$ cat config.mk
export PLATFORM = asap7
export DESIGN_NAME = pc_sequencer
export DESIGN_NICKNAME = d
export VERILOG_FILES = /design/src/rtl/ev22_pkg.sv /design/src/rtl/pc_sequencer_ret_stack.sv /design/src/rtl/pc_sequencer.sv
export SDC_FILE = /design/constraint.sdc
export NUM_CORES = 1
export LEC_CHECK = 0
export ABC_AREA = 1
export BUFFER_PORTS_ARGS = -buffer_cell BUFx4_ASAP7_75t_R
export CAP_MARGIN = 20
export CORE_ASPECT_RATIO = 0.9
export CORE_MARGIN = 1
export CORE_UTILIZATION = 55
export CORNER = TC
export DETAILED_ROUTE_END_ITERATION = 12
export GPL_ROUTABILITY_DRIVEN = 0
export PLACE_DENSITY = 0.79
export SLEW_MARGIN = 0
export SYNTH_ARGS = -nofsm -noshare
export SYNTH_HDL_FRONTEND = slang
export SYNTH_SLANG_ARGS = --single-unit
$ cat constraint.sdc
# times in ps, capacitances in fF
create_clock -name clk -period 435 [get_ports clk]
set_clock_uncertainty 20 [all_clocks]
set_input_delay 87 -clock clk [delete_from_list [all_inputs] [get_ports clk]]
set_output_delay 87 -clock clk [all_outputs]
set_load 1 [all_outputs]
$ cat src/rtl/ev22_pkg.sv
`default_nettype none
// ============================================================================
//  Module      : ev22_pkg
//  Description : Shared types and constants for the EV22 fetch/execute
//                sequencer: state encoding, opcode match patterns and the
//                instruction width.
//  Revision    : 1.0  initial release
// ============================================================================
package ev22_pkg;

    localparam int INSTR_W = 16;

    // Sequencer states; the encoding is visible on state_dbg.
    typedef enum logic [2:0] {
        ST_IDLE    = 3'd0,
        ST_FETCH   = 3'd1,
        ST_DECODE  = 3'd2,
        ST_EXEC    = 3'd3,
        ST_MEMWAIT = 3'd4,
        ST_UPDATE  = 3'd5,
        ST_HALT    = 3'd6
    } state_t;

    // Opcode match patterns (upper opcode bits unless noted).
    localparam logic [4:0] OP_JMP = 5'b00100;  // 00100xxx
    localparam logic [4:0] OP_JZE = 5'b00101;  // 00101xxx
    localparam logic [4:0] OP_JNE = 5'b00110;  // 00110xxx
    localparam logic [4:0] OP_JCY = 5'b00111;  // 00111xxx
    localparam logic [5:0] OP_BSR = 6'b000111; // 000111ss
    localparam logic [7:0] OP_RET = 8'h41;     // full opcode

endpackage : ev22_pkg
`default_nettype wire

$ cat src/rtl/pc_sequencer_ret_stack.sv
`default_nettype none
// ============================================================================
//  Module      : ret_stack
//  Description : LIFO return-address stack for BSR/RET.
//                push writes push_data at SP and increments SP; pop
//                decrements SP. top_data always shows the entry at SP-1.
//                The caller must not push when full nor pop when empty;
//                such requests are ignored here.
//  Ports       : clk, rst_n       - clock, async active-low reset
//                push, pop        - one-cycle requests (mutually exclusive)
//                push_data        - return address to store
//                top_data         - most recently pushed address
//                full, empty      - SP == DEPTH / SP == 0
//  Revision    : 1.0  initial release
// ============================================================================
module ret_stack #(
    parameter int DEPTH  = 4,
    parameter int DATA_W = 11
) (
    input  logic              clk,
    input  logic              rst_n,
    input  logic              push,
    input  logic              pop,
    input  logic [DATA_W-1:0] push_data,
    output logic [DATA_W-1:0] top_data,
    output logic              full,
    output logic              empty
);

    localparam int AW = $clog2(DEPTH);

    // SP is one bit wider than the index so that full and empty differ.
    logic [AW:0]       r_sp;
    logic [DATA_W-1:0] r_mem [DEPTH];
    logic [AW-1:0]     w_wr_idx;
    logic [AW-1:0]     w_rd_idx;

    assign w_wr_idx = r_sp[AW-1:0];
    assign w_rd_idx = w_wr_idx - AW'(1);
    assign full     = (r_sp == (AW+1)'(DEPTH));
    assign empty    = (r_sp == '0);
    assign top_data = r_mem[w_rd_idx];

    always_ff @(posedge clk or negedge rst_n) begin
        if (!rst_n) begin
            r_sp <= '0;
        end else if (push && !full) begin
            r_sp <= r_sp + 1'b1;
        end else if (pop && !empty) begin
            r_sp <= r_sp - 1'b1;
        end
    end

    // Storage needs no reset: an entry is only read after it was pushed.
    always_ff @(posedge clk) begin
        if (push && !full) begin
            r_mem[w_wr_idx] <= push_data;
        end
    end

endmodule : ret_stack
`default_nettype wire

$ cat src/rtl/pc_sequencer.sv
`default_nettype none
// ============================================================================
//  Module      : pc_sequencer
//  Description : EV22 fetch/execute sequencer. Owns the PC and the return
//                stack, fetches 16-bit instructions over a req/valid
//                handshake, issues one exec strobe per instruction and
//                resolves JMP/JZE/JNE/JCY/BSR/RET itself.
//  Build macro : SINGLE_STEP_EN - adds input 'step'; each rising edge of
//                step runs exactly one instruction, run is ignored.
//  Ports       : clk, rst_n            - clock, async active-low reset
//                run                   - level enable for free running
//                step                  - single-step (SINGLE_STEP_EN only)
//                imem_req/addr/valid/data - instruction fetch handshake
//                ir_opcode, ir_field   - latched instruction to decoder
//                exec_stb              - one pulse per instruction
//                mem_op, dp_done       - datapath memory access handshake
//                flag_z/n/cy           - datapath flags, sampled in UPDATE
//                fault                 - sticky stack over/underflow
//                state_dbg             - current state encoding
//  Revision    : 1.0  initial release
// ============================================================================
module pc_sequencer
    import ev22_pkg::*;
#(
    parameter int          PC_W        = 11,
    parameter int          STACK_DEPTH = 4,
    parameter int unsigned RESET_PC    = 0
) (
    input  logic               clk,
    input  logic               rst_n,
    input  logic               run,
`ifdef SINGLE_STEP_EN
    input  logic               step,
`endif
    output logic               imem_req,
    output logic [PC_W-1:0]    imem_addr,
    input  logic               imem_valid,
    input  logic [INSTR_W-1:0] imem_data,
    output logic [7:0]         ir_opcode,
    output logic [7:0]         ir_field,
    output logic               exec_stb,
    input  logic               mem_op,
    input  logic               dp_done,
    input  logic               flag_z,
    input  logic               flag_n,
    input  logic               flag_cy,
    output logic               fault,
    output logic [2:0]         state_dbg
);

    state_t            r_state;
    state_t            w_next_state;
    logic [PC_W-1:0]   r_pc;
    logic [PC_W-1:0]   w_next_pc;
    logic [7:0]        r_ir_opcode;
    logic [7:0]        r_ir_field;
    logic              r_fault;
    logic              w_set_fault;
    logic              w_push;
    logic              w_pop;
    logic              w_stack_full;
    logic              w_stack_empty;
    logic [PC_W-1:0]   w_stack_top;
    logic              w_start;
    state_t            w_after_update;

    // ------------------------------------------------------------------
    // Start / continue policy
    // ------------------------------------------------------------------
`ifdef SINGLE_STEP_EN
    logic r_step_d;

    always_ff @(posedge clk or negedge rst_n) begin
        if (!rst_n) begin
            r_step_d <= 1'b0;
        end else begin
            r_step_d <= step;
        end
    end

    assign w_start        = step & ~r_step_d;
    assign w_after_update = ST_IDLE;
`else
    assign w_start        = run;
    assign w_after_update = run ? ST_FETCH : ST_IDLE;
`endif

    // ------------------------------------------------------------------
    // Instruction classification and PC candidates
    // ------------------------------------------------------------------
    logic            w_is_jmp, w_is_jze, w_is_jne, w_is_jcy, w_is_bsr, w_is_ret;
    logic [PC_W-1:0] w_pc_inc;
    logic [PC_W-1:0] w_jmp_target;
    logic [PC_W-1:0] w_bsr_target;

    assign w_is_jmp = (r_ir_opcode[7:3] == OP_JMP);
    assign w_is_jze = (r_ir_opcode[7:3] == OP_JZE);
    assign w_is_jne = (r_ir_opcode[7:3] == OP_JNE);
    assign w_is_jcy = (r_ir_opcode[7:3] == OP_JCY);
    assign w_is_bsr = (r_ir_opcode[7:2] == OP_BSR);
    assign w_is_ret = (r_ir_opcode == OP_RET);

    assign w_pc_inc     = r_pc + PC_W'(1);
    assign w_jmp_target = PC_W'({r_ir_opcode[2:0], r_ir_field});
    // The cast of a signed 10-bit value sign-extends the BSR displacement.
    assign w_bsr_target = w_pc_inc + PC_W'($signed({r_ir_opcode[1:0], r_ir_field}));

    // ------------------------------------------------------------------
    // FSM: state register
    // ------------------------------------------------------------------
    always_ff @(posedge clk or negedge rst_n) begin
        if (!rst_n) begin
            r_state <= ST_IDLE;
        end else begin
            r_state <= w_next_state;
        end
    end

    // ------------------------------------------------------------------
    // FSM: next state, strobes and PC/stack decisions
    // ------------------------------------------------------------------
    always_comb begin
        w_next_state = r_state;
        w_next_pc    = r_pc;
        w_push       = 1'b0;
        w_pop        = 1'b0;
        w_set_fault  = 1'b0;
        imem_req     = 1'b0;
        exec_stb     = 1'b0;

        case (r_state)
            ST_IDLE: begin
                if (w_start && !r_fault) begin
                    w_next_state = ST_FETCH;
                end
            end
            ST_FETCH: begin
                imem_req = 1'b1;
                if (imem_valid) begin
                    w_next_state = ST_DECODE;
                end
            end
            ST_DECODE: begin
                w_next_state = ST_EXEC;
            end
            ST_EXEC: begin
                exec_stb = 1'b1;
                // dp_done together with the strobe skips MEMWAIT entirely.
                if (mem_op && !dp_done) begin
                    w_next_state = ST_MEMWAIT;
                end else begin
                    w_next_state = ST_UPDATE;
                end
            end
            ST_MEMWAIT: begin
                if (dp_done) begin
                    w_next_state = ST_UPDATE;
                end
            end
            ST_UPDATE: begin
                w_next_pc    = w_pc_inc;
                w_next_state = w_after_update;
                if (w_is_jmp) begin
                    w_next_pc = w_jmp_target;
                end else if (w_is_jze) begin
                    if (flag_z) w_next_pc = w_jmp_target;
                end else if (w_is_jne) begin
                    if (!flag_n) w_next_pc = w_jmp_target;
                end else if (w_is_jcy) begin
                    if (flag_cy) w_next_pc = w_jmp_target;
                end else if (w_is_bsr) begin
                    if (w_stack_full) begin
                        w_set_fault  = 1'b1;
                        w_next_pc    = r_pc;
                        w_next_state = ST_HALT;
                    end else begin
                        w_push    = 1'b1;
                        w_next_pc = w_bsr_target;
                    end
                end else if (w_is_ret) begin
                    if (w_stack_empty) begin
                        w_set_fault  = 1'b1;
                        w_next_pc    = r_pc;
                        w_next_state = ST_HALT;
                    end else begin
                        w_pop     = 1'b1;
                        w_next_pc = w_stack_top;
                    end
                end
            end
            ST_HALT: begin
                w_next_state = ST_HALT;
            end
            default: begin
                w_next_state = ST_IDLE;
            end
        endcase
    end

    // ------------------------------------------------------------------
    // PC, instruction register and fault flag
    // ------------------------------------------------------------------
    always_ff @(posedge clk or negedge rst_n) begin
        if (!rst_n) begin
            r_pc        <= PC_W'(RESET_PC);
            r_ir_opcode <= 8'h00;
            r_ir_field  <= 8'h00;
            r_fault     <= 1'b0;
        end else begin
            r_pc <= w_next_pc;
            if (r_state == ST_FETCH && imem_valid) begin
                r_ir_opcode <= imem_data[15:8];
                r_ir_field  <= imem_data[7:0];
            end
            if (w_set_fault) begin
                r_fault <= 1'b1;
            end
        end
    end

    // ------------------------------------------------------------------
    // Return stack
    // ------------------------------------------------------------------
    ret_stack #(
        .DEPTH  (STACK_DEPTH),
        .DATA_W (PC_W)
    ) u_ret_stack (
        .clk       (clk),
        .rst_n     (rst_n),
        .push      (w_push),
        .pop       (w_pop),
        .push_data (w_pc_inc),
        .top_data  (w_stack_top),
        .full      (w_stack_full),
        .empty     (w_stack_empty)
    );

    assign imem_addr = r_pc;
    assign ir_opcode = r_ir_opcode;
    assign ir_field  = r_ir_field;
    assign fault     = r_fault;
    assign state_dbg = r_state;

endmodule : pc_sequencer
`default_nettype wire

==> results of run 1 <==
## cell families after synthesis
logic type	after synthesis	synth area share (%)
DFF	78	32.2
other	1	0.0547
xor gates and xnor gates	14	2.86
and+or+nand+nor	205	23.9
adders and majority gates	4	0.839
buffers and inverters	119	8.36
AOI/OAI and AO/OA	244	31.8
## layout make-up
class | instances | area (um^2) | share of cell area, %
tie cells | 34 | 1.49 | 1.60
well taps | 84 | 2.45 | 2.63
inverters | 85 | 3.83 | 4.11
multi-input cells | 467 | 47.5 | 51.0
repair buffers | 109 | 10.6 | 11.4
clock buffers | 13 | 1.39 | 1.49
flip-flops and latches | 78 | 25.7 | 27.6
clock inverters | 3 | 0.219 | 0.235
## power groups by stage
| stage | Combinational, mW | Clock, mW | Sequential, mW |
|---|---|---|---|
| global placement | 0.866 | 0 | 0.347 |
| finish | 0.912 | 0.133 | 0.341 |
| detailed placement | 0.879 | 0 | 0.348 |
| floorplan | 0.668 | 0 | 0.343 |
| CTS | 0.898 | 0.134 | 0.340 |
| global route | 0.949 | 0.141 | 0.344 |
## worst min-delay path by stage
| stage | start | to | slack [ps] | cells after the start |
|---|---|---|---|---|
| 2_1_floorplan | fault$_DFFE_PN0P_ | fault$_DFFE_PN0P_ | 34 | 1 |
| 3_3_place_gp | fault$_DFFE_PN0P_ | fault$_DFFE_PN0P_ | 36 | 1 |
| 3_5_place_dp | fault$_DFFE_PN0P_ | fault$_DFFE_PN0P_ | 36 | 1 |
| 4_1_cts | rst_n | ir_opcode[5]$_DFFE_PN0P_ | 13 | 1 |
| 5_1_grt | rst_n | ir_opcode[5]$_DFFE_PN0P_ | 10 | 1 |
| 6_report | rst_n | ir_opcode[5]$_DFFE_PN0P_ | 13 | 1 |
## through the flow
step | hold slack (ps) | cells | worst slack (ps) | cell area (um^2)
2_1_floorplan | 33.7 | 698 | -25.2 | 81.4
3_3_place_gp | 36.0 | 849 | 5.41 | 90.9
3_5_place_dp | 36.2 | 849 | -7.17 | 90.9
4_1_cts | 12.8 | 869 | 0.673 | 92.8
5_1_grt | 10.3 | 873 | -12.6 | 93.2
6_report | 13.5 | 873 | 0.368 | 93.2
## routing by layer
metal	track usage, %	vias up
M1	-	2440
M2	26.7	3506
M3	24.8	455
M4	3.68	56
M5	2.64	0
M6	0	0
M7	0	-
## flip-flops by register name, indices dropped and copies added (netlist names)
signal / count
imem_addr: 11
u_ret_stack.r_sp: 3
u_ret_stack.r_mem: 44
ir_opcode: 8
fault: 1
ir_field: 8
state_dbg: 3
## cells in the final DEF, fill, tap and decap left out, types with 34 or more instances in the layout
cell and count:
BUFx4 66, NOR2x1 79, INVx1 79, AO21x1 128
TIEHIx1 34, DFFASRHQNx1 34, DFFHQNx1 44, AND3x1 34
BUFx3 48, NAND2x1 41
## timing repair
| action | in CTS | in global routing |
|---|---|---|
| resized for setup | 0 | 1 |
| endpoints found under the hold margin | 0 | 0 |
| hold buffers | 0 | 0 |
| pin swaps | 4 | 9 |
| endpoints found under the setup margin | 1 | 5 |
| setup buffers | 4 | 4 |
==> results_dict.tcl, run 1 <==
set metrics [dict create \
    synthToLayoutAreaGrowth_pct 16.7 \
    numCtsBuffers 9 \
    synthArstFlopShare_pct 43.6 \
    path_clk_slew_ps 26 \
    finalCriticalPeriod_ps 435 \
    path_cells "XOR2x2 -> INVx2 -> FAx1 -> BUFx3 -> FAx1 -> INVx1 -> NAND3x1 -> AOI21x1 -> AOI21x1 -> OAI21x1 -> AND2x2 -> OAI21x1 -> AOI21x1 -> OAI21x1 -> AOI21x1 -> OAI21x1" \
    finalPower_mw 1.39 \
    cts_sinks 78 \
    nNetsFinal 811 \
    drive_gt1_share_pct 25.3 \
    grt_pass1_wl_um 2970 \
    die-area_um2 198 \
    dr_wl_m4_um 226 \
    grt_max_degree 35 \
    n_antenna_cell 0 \
    wl_per_cell_um 2.14 \
    ys_seq_area_share_pct 32.2 \
    drtIter0Drc 141 \
    wl_m3_um 951 \
    ys_top_cells_by_count "AO21x1 (128), INVx1 (80), NOR2x1 (79)" \
    dr.pass1.iters 4 \
    drc 0 \
    critPathTopFamily "compound AO/OA/AOI/OAI gates" \
    cts_max_level 3 \
    cp_max_fo 3 \
    port_buffers 57 \
    cts_tree "built" \
    cp_slowest_cell "DFFASRHQNx1" \
    max_freq_mhz 2300 \
    final_util_pct 65.1 \
    ys.flop_type "DFFHQNx1" \
    synthTopCellsByArea "DFFASRHQNx1 (16%), DFFHQNx1 (16%), AO21x1 (14%), NOR2x1 (8.6%), NAND2x1 (4.6%)" \
    grt_pass1_vias 6078 \
    critPathBufInv 3 \
    synth_most_common_cell "AO21x1" \
    synth_cell_types 41 \
    p_sw_share_pct 44.5 \
    combPwrFrac_pct 65.8 \
    crit_arrival_ps 464 \
    crit_start "imem_addr[0]$_DFFE_PN0P_" \
    internal_power_mw 0.769 \
    endpoint "imem_addr[9]$_DFFE_PN0P_" \
    critical_path.endpoint_type "flip-flop" \
    setup_viol 0 \
    netlist_area_um2 79.9 \
    r2r-end "imem_addr[9]$_DFFE_PN0P_" \
    pwr-share-seq_pct 24.6 \
    final-max-slew-violation-count 0 \
    cp.depth 16 \
    hold_viol 0 \
    synth_cells 665 \
    cts.path.max_buffers 2 \
    setup-tns-final_ps 0 \
    critPathMaxStageDelay_ps 74 \
    vias_per_cell 7.40 \
    vias 6457 \
    p_per_area_mw_per_mm2 14900 \
    worstSkewPairLatency_ps 67 \
    synth_top_area_share_pct 16.1 \
    io_pins 58 \
    grtUsageTotal_pct 11.9 \
    required_ps 465 \
    slew_headroom_pct 63.2 \
    synth_area_leader_cell "DFFASRHQNx1" \
    path_class "reg -> reg" \
    worst-r2r-cell-count 16 \
    timing.max_cap.violations 0 \
    num_rows 42 \
    dieHeight_um 13.4 \
    yosys_warnings 1 \
    die_w_um 14.7 \
    clock_power_share_pct 9.6 \
    worst_pin_slew_ps 118 \
    critPathLaunchType "flip-flop" \
    r2r-start "imem_addr[0]$_DFFE_PN0P_" \
    hp-class "in -> async" \
    top_layer_used "M5" \
    ant_nets 0 \
    rsz0062_at_grt "yes" \
    synth-seq-cells 78 \
    wl_m2_um 642 \
    ir_worst_vdd_uv 4510 \
    p_switching_mw 0.617 \
    r2r_slack_ps 0.4 \
    cts-root-buf "BUFx4" \
    finalCritPeriodShare_pct 99.9 \
    fill_cells 774 \
    outcome "complete, no violations" \
    routed_wl_um 1860 \
    syn_avg_cell_area_um2 0.120 \
    dp_hpwl_um 1420 \
    start_util_pct 55.8 \
    cellLeakagePower_nw 80.5 \
    core_area_um2 143 \
    grt_overflow_total 0 \
]
(Power assumes the default switching activity.)
==> run 2, diff against run 1 <==
Settings changed: REMOVE_ABC_BUFFERS set to 1.
==> results_dict.tcl, run 2 (same netlist as run 1, synthesis figures left out) <==
set metrics [dict create \
    routed_wl_um 1860 \
    io_pins 58 \
    r2r_slack_ps 6 \
    dpl_cell_area_um2 90.2 \
    finalCritPeriodShare_pct 98.6 \
    cts_max_level 3 \
    layoutNonFillerInstCount 868 \
    top_register "u_ret_stack.r_mem" \
    grt_pass1_vias 6021 \
    cellLeakagePower_nw 81.4 \
    layout_setup_ws_ps 6.11 \
    final-max-slew-violation-count 0 \
    final_common_cell "AO21x1" \
    p_per_area_mw_per_mm2 15300 \
    cts_tree "built" \
    drive_gt1_share_pct 25.1 \
    r2r-start "imem_addr[0]$_DFFE_PN0P_" \
    ant_nets 0 \
    multiInputGateArea_um2 47.5 \
    n_antenna_cell 0 \
    outcome "complete, no violations" \
    path_class "reg -> reg" \
    num_rows 42 \
    fill_cells 769 \
    seqCellArea_um2 25.7 \
    path_clk_slew_ps 29 \
    worst-r2r-cell-count 17 \
    dp_hpwl_um 1400 \
    drc 0 \
    slew_headroom_pct 57.7 \
    vias_per_cell 7.39 \
    setup-tns-final_ps 0 \
    critical_path.endpoint_type "flip-flop" \
    largest_register_ffs 44 \
    max_freq_mhz 2330 \
    timing.max_cap.violations 0 \
    numCtsBuffers 9 \
    nNetsFinal 806 \
    final_design_area_no_fill_um2 93.9 \
    grtUsageTotal_pct 11.9 \
    finalCriticalPeriod_ps 429 \
    hold_viol 0 \
    cts-root-buf "BUFx4" \
    worst_pin_slew_ps 135 \
    drtIter0Drc 129 \
    ir_worst_vdd_uv 5050 \
    setup_viol 0 \
    core_area_um2 143 \
    rsz0062_at_grt "yes" \
    required_ps 464 \
    place_ws_ps -6.59 \
    crit_arrival_ps 458 \
    start_util_pct 55.8 \
    die-area_um2 198 \
    die_w_um 14.7 \
    dr.pass1.iters 4 \
    wl_per_cell_um 2.15 \
    critPathLaunchType "flip-flop" \
    hp-class "in -> async" \
    grt_max_degree 35 \
    grt_pass1_wl_um 2960 \
    most-common-layout-cells "AO21x1 (128), NOR2x1 (79), INVx1 (76), BUFx4 (66), DFFHQNx1 (44)" \
    vias 6412 \
    r2r-end "imem_addr[8]$_DFFE_PN0P_" \
    cp_max_fo 3 \
    cts_sinks 78 \
    port_buffers 57 \
    synthToLayoutAreaGrowth_pct 17.4 \
    dieHeight_um 13.4 \
    worstSkewPairLatency_ps 67 \
    placed_cells 842 \
    finalPower_mw 1.43 \
    grt_overflow_total 0 \
    cts_hold_buf 0 \
    cts.path.max_buffers 2 \
]
[run 2: changes by cell type in the layout (fill, tap and decap cells not counted), moves of 2 or more]
| cell | previous run | this run |
|---|---|---|
| BUFx2 | 2 | 0 |
| INVx2 | 4 | 7 |
| INVx1 | 79 | 76 |
| BUFx24 | 0 | 2 |
| INVx3 | 5 | 2 |
| BUFx3 | 48 | 43 |
| INVx6 | 0 | 2 |
[run 2: area by class of cell]
class                           count  share of cell area, %
Clock inverter                      4                  0.730
Inverter                           85                   4.13
Multi-Input combinational cell    467                   50.6
Tap cell                           84                   2.61
Tie cell                           34                   1.58
Sequential cell                    78                   27.4
Timing Repair Buffer              104                   10.8
Clock buffer                       12                   2.13
[run 2: where the power goes]
group / internal, mW / leakage [nW] / switching (mW)
Combinational: 0.422 / 62.9 / 0.482
Clock: 0.0993 / 3.42 / 0.0888
Sequential: 0.281 / 15.0 / 0.0577
[run 2: timing repair]
action                     4_1_cts  5_1_grt
setup endpoints to repair        3        5
pin swaps                        3        9
setup buffers                    2        8
resized for setup                2        4
cloned                           0        0
[run 2: per-stage QoR]
step / hold WS (ps) / utilization (%)
3_5_place_dp: 37.3 / 62.9
4_1_cts: 7.52 / 65.0
6_report: 8.36 / 65.5
3_3_place_gp: 36.1 / 62.9
5_1_grt: 5.58 / 65.5
2_1_floorplan: 33.7 / -
[run 2: layer usage]
metal  global-route usage, %  up-vias  share of wire [%]  wire length (um)
M7                         0        -                  0                 0
M6                         0        0                  0                 0
M5                      2.66        2                2.0                38
M4                      4.00       44                 13               251
M3                      24.5      493                 49               918
M2                      26.5     3442                 35               655
M1                         -     2431                  -                 -
[run 2: worst max path at each step]
stage,endpoint,slack (ps),depth (start not counted),start
floorplan,imem_addr[8]$_DFFE_PN0P_,-61,16,imem_addr[0]$_DFFE_PN0P_
global placement,imem_addr[9]$_DFFE_PN0P_,0.1,16,imem_addr[0]$_DFFE_PN0P_
detailed placement,imem_addr[9]$_DFFE_PN0P_,-7,16,imem_addr[0]$_DFFE_PN0P_
CTS,imem_addr[9]$_DFFE_PN0P_,6,16,imem_addr[1]$_DFFE_PN0P_
global route,imem_addr[8]$_DFFE_PN0P_,-8,17,imem_addr[0]$_DFFE_PN0P_
finish,imem_addr[8]$_DFFE_PN0P_,6,17,imem_addr[0]$_DFFE_PN0P_
[run 2: critical path, stage by stage, from the launching register on]
cell	delay [ps]
DFFASRHQNx1	71
XOR2x2	43
INVx2	11
FAx1	23
BUFx3	29
NOR2x1	13
AOI21x1	18
AOI21x1	14
NOR2x1	18
OAI21x1	15
NOR2x1	22
NOR2x1	17
XOR2x1	28
OAI21x1	14
AOI21x1	12
OAI21x1	15
AOI21x1	12
OAI21x1	13
==> run 3, diff against run 2 <==
Settings changed: CORE_UTILIZATION 55 to 56, CTS_BUF_LIST set to BUFx4_ASAP7_75t_R BUFx8_ASAP7_75t_R, PLACE_DENSITY 0.79 to 0.81.
==> results_dict.tcl, run 3 (same netlist as run 1, synthesis figures left out) <==
set metrics [dict create \
    setup_viol 0 \
    ir_worst_vdd_uv 4720 \
    slew_headroom_pct 57.1 \
    p_per_area_mw_per_mm2 14800 \
    num_rows 41 \
    vias 6484 \
    final-max-slew-violation-count 0 \
    drive_gt1_share_pct 25.0 \
    synthToLayoutAreaGrowth_pct 16.1 \
    grt_pass1_vias 5994 \
    max_freq_mhz 2310 \
    largest_register_ffs 44 \
    final_util_pct 66.9 \
    cp_max_fo 3 \
    drtIter0Drc 155 \
    required_ps 465 \
    critical_path.endpoint_type "flip-flop" \
    fill_cells 735 \
    nNetsFinal 807 \
    cellLeakagePower_nw 79.9 \
    cts_sinks 78 \
    cts_tree "built" \
    finalCriticalPeriod_ps 434 \
    layoutNonFillerInstCount 867 \
    die_w_um 14.6 \
    grt_overflow_total 0 \
    worst_pin_slew_ps 137 \
    wl_per_cell_um 2.18 \
    path_clk_slew_ps 27 \
    routed_wl_um 1890 \
    dp_hpwl_um 1410 \
    outcome "complete, no violations" \
    cts-root-buf "BUFx4" \
    dieHeight_um 13.3 \
    dr.pass1.iters 4 \
    vias_per_cell 7.48 \
    grt_pass1_wl_um 2970 \
    core_area_um2 139 \
    numCtsBuffers 9 \
    finalCritPeriodShare_pct 99.7 \
    n_antenna_cell 0 \
    die-area_um2 195 \
    wl_m2_um 629 \
    critPathLaunchType "flip-flop" \
    final_common_cell "AO21x1" \
    io_pins 58 \
    worstSkewPairLatency_ps 66 \
    hp-class "in -> async" \
    dr_wl_m4_um 286 \
    start_util_pct 57.6 \
    most-common-layout-cells "AO21x1 (128), NOR2x1 (79), INVx1 (78), BUFx4 (68), DFFHQNx1 (44)" \
    timing.max_cap.violations 0 \
    grtUsageTotal_pct 12.1 \
    placed_cells 843 \
    top_register "u_ret_stack.r_mem" \
    wl_m3_um 923 \
    drc 0 \
    ant_nets 0 \
    cts.path.max_buffers 2 \
    crit_arrival_ps 463 \
    port_buffers 57 \
    hold_viol 0 \
    rsz0062_at_grt "yes" \
    grt_max_degree 35 \
    path_class "reg -> reg" \
    cts_max_level 3 \
]
## run 3: path summary, 6_finish.rpt
check                      slack (ps)                        end  depth (start not counted)                      from
max                                 1   imem_addr[8]$_DFFE_PN0P_                         17  imem_addr[1]$_DFFE_PN0P_
min                                 9  imem_addr[10]$_DFFE_PN0P_                          1                     rst_n
max reg2reg                         1   imem_addr[8]$_DFFE_PN0P_                         17  imem_addr[1]$_DFFE_PN0P_
min reg2reg                        36          fault$_DFFE_PN0P_                          1         fault$_DFFE_PN0P_
max in group asynchronous         350    ir_field[1]$_DFFE_PN0P_                          1                     rst_n
min in group clk                   36          fault$_DFFE_PN0P_                          1         fault$_DFFE_PN0P_
## run 3: per-layer routing
layer  part of all wire [%]  vias to the layer above  global-route usage, %
M1                        -                     2434                      -
M2                       33                     3472                   27.0
M3                       49                      512                   24.3
M4                       15                       66                   4.88
M5                      2.7                        0                   2.87
M6                        0                        0                      0
M7                        0                        -                      0
## run 3: power by group
group	switching (mW)	internal [mW]
sequential	0.0562	0.282
clock	0.0759	0.0494
combinational	0.485	0.429
total	0.617	0.760
## run 3: final cells by class
cell class / count / area [um^2] / share of cell area, %
sequential: 78 / 25.7 / 27.7
multi-input combinational: 467 / 47.5 / 51.2
clock buffer: 11 / 1.12 / 1.21
inverter: 85 / 3.85 / 4.15
timing repair buffer: 105 / 10.4 / 11.2
clock inverter: 5 / 0.350 / 0.377
tie: 34 / 1.49 / 1.60
tap: 82 / 2.39 / 2.58
## run 3: worst max-delay path, cell delays in order, from the launching register on
cell and delay, ps:
DFFASRHQNx1 66, XOR2x2 42, INVx2 11, FAx1 36, BUFx3 29, NAND2x1 10
AOI21x1 16, AOI21x1 14, NOR2x1 19, OAI21x1 18, NOR2x1 23, NOR2x1 18
XOR2x1 28, OAI21x1 14, AOI21x1 12, OAI21x1 15, AOI21x1 12, OAI21x1 13
## run 3: what timing repair did
item                                    CTS  global route
setup buffers                             0             8
pin swaps                                 1            14
hold buffers                              0             0
gates resized for setup                   0             3
endpoints found under the setup margin    1             4
## run 3: through the flow
stage          TNS, ps  cell area [um^2]  setup WS [ps]  hold WS [ps]  total power, mW
3_5_place_dp         0              90.5        0.00569          35.8             1.22
4_1_cts              0              92.0          0.800          10.2             1.34
3_3_place_gp         0              90.5           9.06          36.0             1.21
2_1_floorplan     -261              78.5          -61.2          33.7            0.986
5_1_grt          -30.0              92.8          -13.2          8.56             1.42
6_report             0              92.8           1.34          9.41             1.38
